===== config.mk =====
export PLATFORM = asap7
export DESIGN_NAME = energy_accumulator
export DESIGN_NICKNAME = d
export VERILOG_FILES = /design/src/rtl/energy_pkg.sv /design/src/rtl/Multiplier_4.sv /design/src/rtl/energy_accumulator.sv
export SDC_FILE = /design/constraint.sdc
export NUM_CORES = 1
export LEC_CHECK = 0
export BUFFER_PORTS_ARGS = -buffer_cell BUFx2_ASAP7_75t_R
export CAP_MARGIN = 5
export CELL_PAD_IN_SITES_DETAIL_PLACEMENT = 0
export CELL_PAD_IN_SITES_GLOBAL_PLACEMENT = 1
export CORE_MARGIN = 2.5
export CORE_UTILIZATION = 48
export CORNER = BC
export DETAILED_ROUTE_END_ITERATION = 10
export HOLD_SLACK_MARGIN = 6.0
export PLACE_DENSITY = 0.86
export SETUP_SLACK_MARGIN = 5.0
export SYNTH_ARGS = -nofsm -noshare
export SYNTH_HDL_FRONTEND = slang
export SYNTH_HIERARCHICAL = 1
export SYNTH_MINIMUM_KEEP_SIZE = 0
export SYNTH_SLANG_ARGS = --single-unit

===== constraint.sdc =====
# times in ps, capacitances in fF
create_clock -name clk -period 370 [get_ports clk]
set_clock_uncertainty 5 [all_clocks]
set_input_delay 37 -clock clk [delete_from_list [all_inputs] [get_ports clk]]
set_output_delay 37 -clock clk [all_outputs]
set_load 2 [all_outputs]

===== src/rtl/energy_pkg.sv =====
// Shared constants and FSM state encoding for the energy accumulator slice.
package energy_pkg;

  localparam int OPER_W    = 4;
  localparam int PROD_W    = 8;
  localparam int ACC_W_DEF = 12;
  localparam int CNT_W_DEF = 8;

  typedef enum logic [1:0] {
    IDLE = 2'd0,
    MUL  = 2'd1,
    ACC  = 2'd2
  } state_e;

endpackage


===== src/rtl/Multiplier_4.sv =====
// 4x4 unsigned combinational multiplier shared across the SmartHomeSystem blocks.
module Multiplier_4 (
  input  logic [3:0] I1,
  input  logic [3:0] I2,
  output logic [7:0] P
);

  assign P = 8'(I1) * 8'(I2);

endmodule


===== src/rtl/energy_accumulator.sv =====
// Handshaked front/back stage around Multiplier_4 that accumulates energy products.
// Build option: ENERGY_SATURATE_EN clamps the total on overflow instead of wrapping.
module energy_accumulator
  import energy_pkg::*;
#(
  parameter int ACC_W = ACC_W_DEF,
  parameter int CNT_W = CNT_W_DEF
) (
  input  logic             clk,
  input  logic             rst,
  input  logic             in_valid,
  output logic             in_ready,
  input  logic [3:0]       rate,
  input  logic [3:0]       duration,
  input  logic             clear,
  output logic [ACC_W-1:0] total,
  output logic [CNT_W-1:0] count,
  output logic             upd,
  output logic             ovf
);

  state_e              state_q, state_d;
  logic [OPER_W-1:0]   op_a_q, op_a_d;
  logic [OPER_W-1:0]   op_b_q, op_b_d;
  logic [PROD_W-1:0]   prod_q, prod_d;
  logic [PROD_W-1:0]   product;
  logic [ACC_W-1:0]    total_q, total_d;
  logic [CNT_W-1:0]    count_q, count_d;
  logic                upd_q, upd_d;
  logic                ovf_q, ovf_d;
  logic                in_ready_q, in_ready_d;
  logic [ACC_W:0]      sum;

  Multiplier_4 u_mult (
    .I1 (op_a_q),
    .I2 (op_b_q),
    .P  (product)
  );

  always_comb begin
    state_d = state_q;
    op_a_d  = op_a_q;
    op_b_d  = op_b_q;
    prod_d  = prod_q;
    total_d = total_q;
    count_d = count_q;
    upd_d   = 1'b0;
    ovf_d   = ovf_q;
    sum     = {1'b0, total_q} + (ACC_W+1)'(prod_q);

    if (clear) begin
      // Clear wins over everything, including a handshake offered this cycle.
      state_d = IDLE;
      total_d = '0;
      count_d = '0;
      ovf_d   = 1'b0;
    end else begin
      case (state_q)
        IDLE: begin
          if (in_valid && in_ready_q) begin
            op_a_d  = rate;
            op_b_d  = duration;
            state_d = MUL;
          end
        end
        MUL: begin
          prod_d  = product;
          state_d = ACC;
        end
        ACC: begin
          count_d = count_q + CNT_W'(1);
          upd_d   = 1'b1;
          state_d = IDLE;
          if (sum[ACC_W]) begin
            ovf_d = 1'b1;
`ifdef ENERGY_SATURATE_EN
            total_d = '1;
`else
            total_d = sum[ACC_W-1:0];
`endif
          end else begin
            total_d = sum[ACC_W-1:0];
          end
        end
        default: state_d = IDLE;
      endcase
    end

    in_ready_d = (state_d == IDLE);
  end

  always_ff @(posedge clk or posedge rst) begin
    if (rst) begin
      state_q    <= IDLE;
      op_a_q     <= '0;
      op_b_q     <= '0;
      prod_q     <= '0;
      total_q    <= '0;
      count_q    <= '0;
      upd_q      <= 1'b0;
      ovf_q      <= 1'b0;
      in_ready_q <= 1'b1;
    end else begin
      state_q    <= state_d;
      op_a_q     <= op_a_d;
      op_b_q     <= op_b_d;
      prod_q     <= prod_d;
      total_q    <= total_d;
      count_q    <= count_d;
      upd_q      <= upd_d;
      ovf_q      <= ovf_d;
      in_ready_q <= in_ready_d;
    end
  end

  assign in_ready = in_ready_q;
  assign total    = total_q;
  assign count    = count_q;
  assign upd      = upd_q;
  assign ovf      = ovf_q;

endmodule

# Word-level counts from Yosys, hierarchy flattened
# Index checks and enable logic that the tools add are counted.
# W data, S select, Z words.
dict set report totals {
  reg_bits 41
  input_bits 12
  output_inout_bits 23
  word_cells 35
}
dict set report classes {
  addsub 2
  mul 1
  n_eq_ne 2
  muxes 12
  bitwise_logic 1
  n_reduce_logical 8
}
# op n
set op_table {}
lappend op_table {{$mux W12} 2}
lappend op_table {{$mux W8} 2}
lappend op_table {{$add A12 B8 Y13} 1}
lappend op_table {{$add A8 B1 Y8 const B} 1}
lappend op_table {{$mul A4 B4 Y8} 1}
lappend op_table {{$mux W1} 5}
lappend op_table {{$logic_not A2 Y1} 2}
lappend op_table {{$mux W2} 2}
lappend op_table {{$pmux W2 S2} 1}
lappend op_table {{$reduce_and A2 Y1} 2}
lappend op_table {{$reduce_bool A2 Y1} 2}
lappend op_table {{$reduce_and A3 Y1} 1}
lappend op_table {{$eq A2 B1 Y1 const B} 1}
lappend op_table {{$eq A2 B2 Y1 const B} 1}
lappend op_table {{$logic_and A1 B1 Y1} 1}
lappend op_table {{$not A1 Y1} 1}

# Logic depth before layout (Yosys ltp)
# Gate-level depths: netlist of run 1.
dict set report logic_depth {
  depth_word 5
  mapped_depth 13
}

# Cells and area by module
# Netlist of run 1, hierarchy kept.
# mod instances cells_each area_each_um2 seq_area_each_um2
set modules_own_cells {}
lappend modules_own_cells {energy_accumulator 1 225 33.272 15.542}
lappend modules_own_cells {Multiplier_4 1 76 8.529 0.000}

# Least setup slack after synthesis of run 1
# No wires, ideal clock.
dict set report synth_path {
  path_type {flip-flop to flip-flop}
  from {register op_b_q[2]}
  to {register prod_q[6]}
  t_arrival_ps 334.2
  t_required_ps 350.3
  setup_slack_ps 16.1
  stages_incl_launch_ff 14
  synth_period_minus_slack_ps 353.9
  path_cell_list {DFFASRHQNx1 > INVx1 > BUFx6f > AND2x2 > XNOR2x2 > XNOR2x2 > FAx1 > INVx1 > FAx1 > OA211x2 > OA33x2 > XOR2x2 > OR2x2 > OA21x2}
}
dict set report synth_between {
  elab_chain_len 1
}
# element line
set synth_rtl {}
lappend synth_rtl {{start: declaration} energy_accumulator.sv:24} ;# logic [OPER_W-1:0] op_b_q, op_b_d;
lappend synth_rtl {{start signal: assignment} energy_accumulator.sv:106} ;# op_b_q <= op_b_d;
lappend synth_rtl {{$mul A4 B4 Y8} Multiplier_4.sv:8} ;# assign P = 8'(I1) * 8'(I2);
lappend synth_rtl {{via product[6]} energy_accumulator.sv:26} ;# logic [PROD_W-1:0] product;
lappend synth_rtl {{end signal: assignment} energy_accumulator.sv:107} ;# prod_q <= prod_d;
lappend synth_rtl {{end: declaration} energy_accumulator.sv:25} ;# logic [PROD_W-1:0] prod_q, prod_d;
# The timed path passes the listed nets, and every way through them passes these cells.
# A chain may end at the register's enable or synchronous reset.

# Worst setup path in the final report of run 1
dict set report layout_path {
  from {register op_a_q[1]}
  to {register prod_q[6]}
}
dict set report layout_between {
  elab_chain_len 1
}
# element line
set layout_rtl {}
lappend layout_rtl {{start: declaration} energy_accumulator.sv:23} ;# logic [OPER_W-1:0] op_a_q, op_a_d;
lappend layout_rtl {{start signal: assignment} energy_accumulator.sv:105} ;# op_a_q <= op_a_d;
lappend layout_rtl {{$mul A4 B4 Y8} Multiplier_4.sv:8}
lappend layout_rtl {{via product[6]} energy_accumulator.sv:26}
# The timed path passes the listed nets, and every way through them passes these cells.

==> impl_metrics.tcl, run 1 <==
set metrics [dict create \
    floorplan.die_area_sq_um 205 \
    routed-wl-m3_um 378 \
    internal_power_uw 476 \
    share_of_layout_cells_above_drive_strength_1 0.417 \
    sequentialPowerShare 0.257 \
    numClockSinks 41 \
    ant_nets 0 \
    tightestPinTransition_ps 159 \
    ys.warnings.count 33 \
    grt_max_degree 26 \
    setup.worst_path.end_class "flop" \
    cp_slowest_cell "FAx1" \
    p_clk_frac 0.118 \
    globalRoute.totalOverflow 0 \
    chipHeight_um 14.3 \
    critical_path_peak_fanout 5 \
    netlist.top_cell.by_area "DFFASRHQNx1" \
    clock_latency_ps 40 \
    relative_slew_slack 0.504 \
    pin_count 35 \
    effective_utilization_at_floorplan 0.505 \
    synth_ff_type "DFFASRHQNx1" \
    type_of_the_setup_path_with_the_least_slack "flop to flop" \
    synth.lib_cells_used.distinct 36 \
    remaining_drc_errors 0 \
    critPathArrivalTime_ps 363 \
    slew_viol_final 0 \
    synth_async_sr_flop_share 1.00 \
    p_comb_frac 0.626 \
    fin_setup_tns_ps 0 \
    p_sw_frac 0.394 \
    rsz0062_at_grt "no" \
    syn_inst 301 \
    synth_seq_cells 41 \
    route.detailed.vias_per_inst 6.10 \
    netlist_area_before_placement_sq_um 41.8 \
    dieWidth_um 14.3 \
    synth.avg_cell_area_sq_um 0.139 \
    synth_most_common_cell "INVx1" \
    status "finished, final reports clean" \
    tritoncts "built" \
    final_cycle_utilization_of_the_critical_path 0.920 \
    synth_xor_area_frac 0.111 \
    place.port_buffers 34 \
    finalWorstPathRequiredPeriod_ps 341 \
    cts_htree_levels 2 \
    route.layer.m2.wl_um 273 \
    grt_first_pass_wirelength_um 1240 \
    report.final.setup_viol 0 \
    largest_family_of_logic_cells_by_synthesized_area "simple AND/OR/NAND/NOR gates" \
    timing.critical_path.cells "INVx1 > AND2x2 > XNOR2x2 > XNOR2x2 > FAx1 > BUFx3 > INVx1 > FAx1 > OA211x2 > OA33x2 > XOR2x2 > OR2x2 > OA21x2" \
    report.final.hold_viol_count 0 \
    vias 2726 \
    core-area_sq_um 82.8 \
    synth_compound_area_frac 0.180 \
    first_global_vias 2539 \
    synth.top_cell.area_share 0.372 \
    max_cap_viol_count 0 \
    crit_required_ps 392 \
    area_growth_syn_to_layout_pct 15.2 \
    dp_hpwl_um 591 \
    setup_slack_ps 29.5 \
    drt_first_pass_iters 2 \
    drt_iter0_markers 42 \
    cts-buffers-inserted 5 \
    antenna-diode-count 0 \
    worst_r2r_path_depth 13 \
    yosys.area_share.adder 0.0321 \
    timing.hold.worst.class "primary input to flop" \
    seq_area_frac_synth 0.372 \
    yosys.area_share.simple 0.218 \
    net-switching-power_uw 309 \
    synth_common_cells "INVx1, DFFASRHQNx1, AND2x2" \
    route.final.wire_length_um 744 \
    power.density_cell_area_nw_per_um2 16300 \
    finish.net_count 396 \
    clock_tree.root_cell "BUFx2" \
    cp-start-kind "flop" \
    ir_worst_vdd_uv 4180 \
    worst_setup_slack_post_dpl_ps 2.86 \
    worstHoldPathCells 3 \
    dr_wl_m4_um 80 \
    max_freq_mhz 2940 \
    cp_slowest_stage_delay_ps 44 \
    weighted_congestion_reported_at_the_end_of_routability_driven_placement 0.520 \
    grt.total_usage 0.0447 \
    synth.top_cells.by_area "DFFASRHQNx1, XNOR2x2, INVx1, AND2x2, OA21x2" \
    wl_per_cell_um 1.66 \
    worst_setup_hold_path_clk_slew_ps 29 \
    core.rowCount 33 \
    p_leak_nw 26.6 \
    cts-root-to-sink-buffers 2 \
    totalPowerFinal_uw 786 \
]
-- final cells by class --
class	instances	area, sq um
tie cells	41	1.79
well taps	66	1.92
clock inverters	2	0.160
inverters	47	2.06
clock buffers	6	0.539
repair buffers	46	3.50
flip-flops and latches	41	15.5
fillers	467	34.6
multi-input cells	198	22.6
-- logic make-up after synthesis --
kind of cell             count (synthesis)
flip-flops                              41
AND/OR/NAND/NOR                        100
buffers and inverters                   61
XOR/XNOR                                28
adder cells (fa/ha/maj)                  8
other                                    1
AO/OA/AOI/OAI                           62
-- critical path: cells and delay by family, from the launching register on --
kind / cells / cell delay, ps
flip-flops: 1 / 43
adder cells (fa/ha/maj): 2 / 64
buffers and inverters: 3 / 37
AND/OR/NAND/NOR: 2 / 30
XOR/XNOR: 3 / 71
AO/OA/AOI/OAI: 3 / 76
-- layer usage --
metal,global-route usage,share of wire
M2,0.0955,0.37
M3,0.0907,0.51
M4,0.0226,0.11
M5,0.00768,0.016
M6,0,0
M7,0,0
-- through the flow --
step	utilization	cell area, sq um	std cells	hold slack, ps
final	0.582	48.1	447	13.4
after global routing	0.582	48.1	447	10.8
after CTS	0.579	47.9	444	6.80
after detailed placement	0.568	47.0	434	35.1
after global placement	0.568	47.0	434	34.4
after floorplan	-	43.6	341	26.0
-- path summary, 6_finish.rpt --
path	slack, ps	start	to
max	29	op_a_q[1]$_DFFE_PP0P_	prod_q[6]$_DFFE_PP0P_
min	13	duration[3]	op_b_q[3]$_DFFE_PP0P_
max reg2reg	29	op_a_q[1]$_DFFE_PP0P_	prod_q[6]$_DFFE_PP0P_
min reg2reg	35	ovf$_DFFE_PP0P_	ovf$_DFFE_PP0P_
max in group asynchronous	260	rst	total[5]$_DFFE_PP0P_
min in group asynchronous	26	rst	total[0]$_DFFE_PP0P_
-- power groups by stage --
stage | Combinational [mW] | Sequential, mW | Clock, mW
after floorplan | 0.455 | 0.196 | 0
after global placement | 0.467 | 0.206 | 0
after detailed placement | 0.471 | 0.206 | 0
after CTS | 0.475 | 0.202 | 0.0942
after global routing | 0.512 | 0.205 | 0.0992
final | 0.491 | 0.202 | 0.0924
-- flip-flops by register name, summed over array words and instances (netlist names) --
| signal | count |
|---|---|
| prod_q | 8 |
| ovf | 1 |
| op_b_q | 4 |
| state_q | 2 |
| upd | 1 |
| op_a_q | 4 |
| count | 8 |
| in_ready | 1 |
| total | 12 |
-- cells in the final DEF, fill, tap and decap left out, types with 4 or more instances in the layout --
cell type	instances
NAND2x1	14
OR3x1	17
DFFASRHQNx1	41
OA211x2	9
AND2x2	23
OAI21x1	12
INVx1	47
OA21x2	19
BUFx2	41
AND3x1	13
TIEHIx1	41
FAx1	4
MAJx2	4
OR2x2	16
NOR2x1	4
AOI21x1	4
XNOR2x2	15
XNOR2x1	9
BUFx3	10
AO21x1	6
-- repair_timing --
item                       CTS  global route
setup buffers                1             2
setup endpoints to repair    1             1
hold endpoints to repair     1             1
pin swaps                    1             1
hold buffers                 1             1
gates resized for setup      0             0
No activity file was read; power rests on OpenSTA's default activity.
==> run 2: changes to the inputs <==
CELL_PAD_IN_SITES_DETAIL_PLACEMENT = 1   (was 0)
==> run 2 against run 1 <==
  * Die area did not move
  * Critical path type unchanged
  * Sequential power hardly changed
  * Routed wire length rose by 8.5%
  * Via count increased by 4.0%
  * Largest power group unchanged
  * Core utilization up 0.12 points
  * Non-clock buffer count increased by 2
==> impl_metrics.tcl, run 2 (synthesis results as in run 1) <==
set metrics [dict create \
    status "finished, final reports clean" \
    cts-root-to-sink-buffers 2 \
    most-common-layout-cells "INVx1, BUFx2, DFFASRHQNx1, TIEHIx1, AND2x2" \
    totalPowerFinal_uw 790 \
    floorplan.die_area_sq_um 205 \
    grt_max_degree 26 \
    multi_input_comb_area_sq_um 22.6 \
    routed-wl-m3_um 428 \
    weighted_congestion_reported_at_the_end_of_routability_driven_placement 0.520 \
    pin_count 35 \
    remaining_drc_errors 0 \
    clock_tree.root_cell "BUFx2" \
    dr_wl_m4_um 77 \
    antenna-diode-count 0 \
    core-area_sq_um 82.8 \
    type_of_the_setup_path_with_the_least_slack "flop to flop" \
    critical_path_peak_fanout 6 \
    power.density_cell_area_nw_per_um2 16400 \
    finish.net_count 398 \
    critPathArrivalTime_ps 379 \
    wl_per_cell_um 1.80 \
    largest_register_ff_count 12 \
    fin_cells 449 \
    route.final.wire_length_um 807 \
    drt_iter0_markers 76 \
    grt_first_pass_wirelength_um 1340 \
    fillers 622 \
    grt.total_usage 0.0483 \
    cts-buffers-inserted 5 \
    setup.worst_path.end_class "flop" \
    drt_first_pass_iters 3 \
    cp-startpoint "op_b_q[2]$_DFFE_PP0P_" \
    final_cycle_utilization_of_the_critical_path 0.963 \
    finalWorstPathRequiredPeriod_ps 356 \
    timing.rr.start "op_b_q[2]$_DFFE_PP0P_" \
    dpl_cell_area_sq_um 47.0 \
    max_cap_viol_count 0 \
    setup_slack_ps 13.8 \
    ir_worst_vdd_uv 4100 \
    timing.hold.ws_ps 13.3 \
    slew_viol_final 0 \
    report.final.hold_viol_count 0 \
    report.final.setup_viol 0 \
    share_of_layout_cells_above_drive_strength_1 0.420 \
    ff_latch_area_sq_um 15.5 \
    p_leak_nw 26.8 \
    tightestPinTransition_ps 158 \
    globalRoute.totalOverflow 0 \
    clock_latency_ps 41 \
    ant_nets 0 \
    place.port_buffers 34 \
    worst_setup_slack_post_dpl_ps -3.17 \
    fin_util 0.583 \
    dp_hpwl_um 643 \
    worst_reg_to_reg_setup_slack_ps 14 \
    layout.cells.most_common "INVx1" \
    cts_htree_levels 2 \
    route.layer.m2.wl_um 290 \
    timing.hold.worst.class "primary input to flop" \
    first_global_vias 2656 \
    placedCellCount 434 \
    effective_utilization_at_floorplan 0.505 \
    max_freq_mhz 2810 \
    cp-start-kind "flop" \
    finalInstanceArea_sq_um 48.2 \
    fin_setup_tns_ps 0 \
    relative_slew_slack 0.507 \
    tritoncts "built" \
    worstHoldStart "duration[1]" \
    cts_resized 0 \
    area_growth_syn_to_layout_pct 15.4 \
    core.rowCount 33 \
    vias 2835 \
    chipHeight_um 14.3 \
    route.detailed.vias_per_inst 6.31 \
    dieWidth_um 14.3 \
    worst_setup_hold_path_clk_slew_ps 30 \
    crit_required_ps 393 \
    rsz0062_at_grt "no" \
    numClockSinks 41 \
]
[run 2: metal layers]
metal | GRT usage | part of all wire | vias up
M3 | 0.104 | 0.53 | 124
M4 | 0.0238 | 0.095 | 18
M7 | 0 | 0 | -
M6 | 0 | 0 | 0
M2 | 0.0983 | 0.36 | 1614
M5 | 0.00634 | 0.014 | 0
M1 | - | - | 1079
[run 2: cell type report]
class / count / area share
Timing Repair Buffer: 48 / 0.0762
Clock buffer: 5 / 0.00756
Tap cell: 66 / 0.0399
Clock inverter: 3 / 0.00544
Tie cell: 41 / 0.0372
Inverter: 47 / 0.0426
Sequential cell: 41 / 0.322
Multi-Input combinational cell: 198 / 0.469
[run 2: path summary, 6_finish.rpt]
path / end / cells after the start
setup / recovery: prod_q[6]$_DFFE_PP0P_ / 12
setup reg to reg: prod_q[6]$_DFFE_PP0P_ / 12
hold reg to reg: ovf$_DFFE_PP0P_ / 1
max in group asynchronous: total[6]$_DFFE_PP0P_ / 3
hold / removal: op_b_q[1]$_DFFE_PP0P_ / 3
min in group asynchronous: total[0]$_DFFE_PP0P_ / 2
[run 2: critical path, cell delays in order, from the launching register on]
cell and delay (ps):
DFFASRHQNx1 44, INVx1 10, AND2x2 16, XNOR2x2 21
XNOR2x2 26, FAx1 60, INVx1 19, FAx1 24
OA211x2 37, OA33x2 27, XOR2x2 25, OR2x2 14
OA21x2 16
[run 2: where the power goes]
| part | switching [mW] | leakage (nW) | internal [mW] | total [mW] |
|---|---|---|---|---|
| Sequential | 0.0401 | 4.49 | 0.162 | 0.202 |
| Clock | 0.0613 | 0.413 | 0.0244 | 0.0857 |
| Combinational | 0.219 | 21.9 | 0.284 | 0.502 |
| Total | 0.320 | 26.8 | 0.470 | 0.790 |
[run 2: timing repair]
item,4_1_cts,5_1_grt
setup endpoints to repair,1,1
pin swaps,1,1
setup buffers,2,3
endpoints found under the hold margin,1,1
hold buffers,1,1
==> run 3: changes to the inputs <==
clock period = 350 ps   (was 370 ps; I/O delays follow)
==> run 3 against run 2 <==
  * Sequential power up 5%
  * Clock-buffer cell count up 1
  * Final area up 0.15%
  * Die area unchanged
  * Clock power up 14%
  * Routed wire length up 2.6%
  * Core utilization up 0.088 points
  * Global-route usage up 0.21 points
  * Fmax up 5.4%
  * Cell count unchanged
  * Non-clock buffer count unchanged
  * Largest power group unchanged
==> impl_metrics.tcl, run 3 (synthesis results as in run 1) <==
set metrics [dict create \
    status "finished, final reports clean" \
    cp-start-kind "flop" \
    cts-root-to-sink-buffers 2 \
    max_cap_viol_count 0 \
    antenna-diode-count 0 \
    timing.rr.start "op_b_q[3]$_DFFE_PP0P_" \
    area_growth_syn_to_layout_pct 15.6 \
    fin_setup_tns_ps 0 \
    critPathArrivalTime_ps 360 \
    final_cycle_utilization_of_the_critical_path 0.966 \
    relative_slew_slack 0.636 \
    grt.total_usage 0.0505 \
    worst_setup_slack_post_dpl_ps 1.54 \
    chipHeight_um 14.3 \
    pin_count 35 \
    layout.cells.most_common "INVx1" \
    setup_slack_ps 11.9 \
    floorplan.die_area_sq_um 205 \
    fin_util 0.584 \
    type_of_the_setup_path_with_the_least_slack "flop to flop" \
    core-area_sq_um 82.8 \
    globalRoute.totalOverflow 0 \
    critical_path_peak_fanout 5 \
    setup.worst_path.end_class "flop" \
    vias 2789 \
    finalWorstPathRequiredPeriod_ps 338 \
    remaining_drc_errors 0 \
    effective_utilization_at_floorplan 0.505 \
    ant_nets 0 \
    multi_input_comb_area_sq_um 22.6 \
    drt_first_pass_iters 3 \
    power.density_cell_area_nw_per_um2 17500 \
    ff_latch_area_sq_um 15.5 \
    weighted_congestion_reported_at_the_end_of_routability_driven_placement 0.521 \
    tightestPinTransition_ps 116 \
    cts_htree_levels 2 \
    worst_setup_hold_path_clk_slew_ps 30 \
    p_leak_nw 26.8 \
    fillers 608 \
    core.rowCount 33 \
    route.detailed.vias_per_inst 6.21 \
    rsz0062_at_grt "no" \
    max_freq_mhz 2960 \
    drt_iter0_markers 75 \
    wl_per_cell_um 1.84 \
    grt_first_pass_wirelength_um 1380 \
    dp_hpwl_um 674 \
    timing.hold.worst.class "primary input to asynchronous set/reset pin" \
    route.final.wire_length_um 828 \
    tritoncts "built" \
    cp-startpoint "op_b_q[3]$_DFFE_PP0P_" \
    cts_resized 0 \
    grt_max_degree 26 \
    clock_tree.root_cell "BUFx2" \
    cts-buffers-inserted 5 \
    crit_required_ps 372 \
    clock_latency_ps 41 \
    report.final.hold_viol_count 0 \
    share_of_layout_cells_above_drive_strength_1 0.420 \
    first_global_vias 2788 \
    dieWidth_um 14.3 \
    numClockSinks 41 \
    slew_viol_final 0 \
    place.port_buffers 34 \
    most-common-layout-cells "INVx1, BUFx2, DFFASRHQNx1, TIEHIx1, AND2x2" \
    ir_worst_vdd_uv 4840 \
    finish.net_count 398 \
    largest_register_ff_count 12 \
    report.final.setup_viol 0 \
]
## run 3: timing repair
| item | CTS | global route |
|---|---|---|
| endpoints found under the hold margin | 1 | 0 |
| setup endpoints to repair | 1 | 1 |
| pin swaps | 1 | 1 |
| hold buffers | 2 | 0 |
| setup buffers | 2 | 1 |
## run 3: path summary, 6_finish.rpt
check | slack, ps | to | depth (start not counted)
worst min-delay path | 8 | count[5]$_DFFE_PP0P_ | 2
worst max register to register | 12 | prod_q[6]$_DFFE_PP0P_ | 12
min in group clk | 11 | op_b_q[0]$_DFFE_PP0P_ | 3
worst min register to register | 36 | ovf$_DFFE_PP0P_ | 1
max in group asynchronous | 257 | prod_q[5]$_DFFE_PP0P_ | 3
worst max-delay path | 12 | prod_q[6]$_DFFE_PP0P_ | 12
## run 3: area by class of cell
type,instances,share of cell area
Clock buffer,6,0.0112
Clock inverter,2,0.00332
Inverter,47,0.0425
Multi-Input combinational cell,198,0.468
Sequential cell,41,0.322
Tap cell,66,0.0398
Tie cell,41,0.0371
Timing Repair Buffer,48,0.0760
## run 3: critical path, cell delays in order, from the launching register on
cell and delay (ps):
DFFASRHQNx1 44, INVx1 11, AND2x2 17, XNOR2x2 21, XNOR2x2 26, FAx1 50
INVx1 16, FAx1 19, OA211x2 33, OA33x2 26, XOR2x2 25, OR2x2 14
OA21x2 16
## run 3: per-stage QoR
step	hold WS (ps)	std cells	instance area, sq um	total power [mW]
detailed placement	35.5	436	47.2	0.735
global placement	34.4	436	47.2	0.724
floorplan	24.0	341	43.6	0.688
finish	7.88	449	48.3	0.845
global route	7.69	449	48.3	0.877
CTS	8.13	448	48.2	0.839
## run 3: power breakdown
group,total [mW],switching (mW),internal [mW]
Clock,0.0976,0.0617,0.0359
Sequential,0.213,0.0422,0.171
Combinational,0.535,0.231,0.304
## run 3: routing by layer
metal / GRT usage / share of wire / vias to the layer above / wire length [um]
M2: 0.101 / 0.36 / 1588 / 301
M3: 0.112 / 0.55 / 99 / 452
M1: - / - / 1080 / -
M7: 0 / 0 / - / 0
M4: 0.0206 / 0.071 / 22 / 59
M6: 0 / 0 / 0 / 0
M5: 0.00884 / 0.019 / 0 / 16
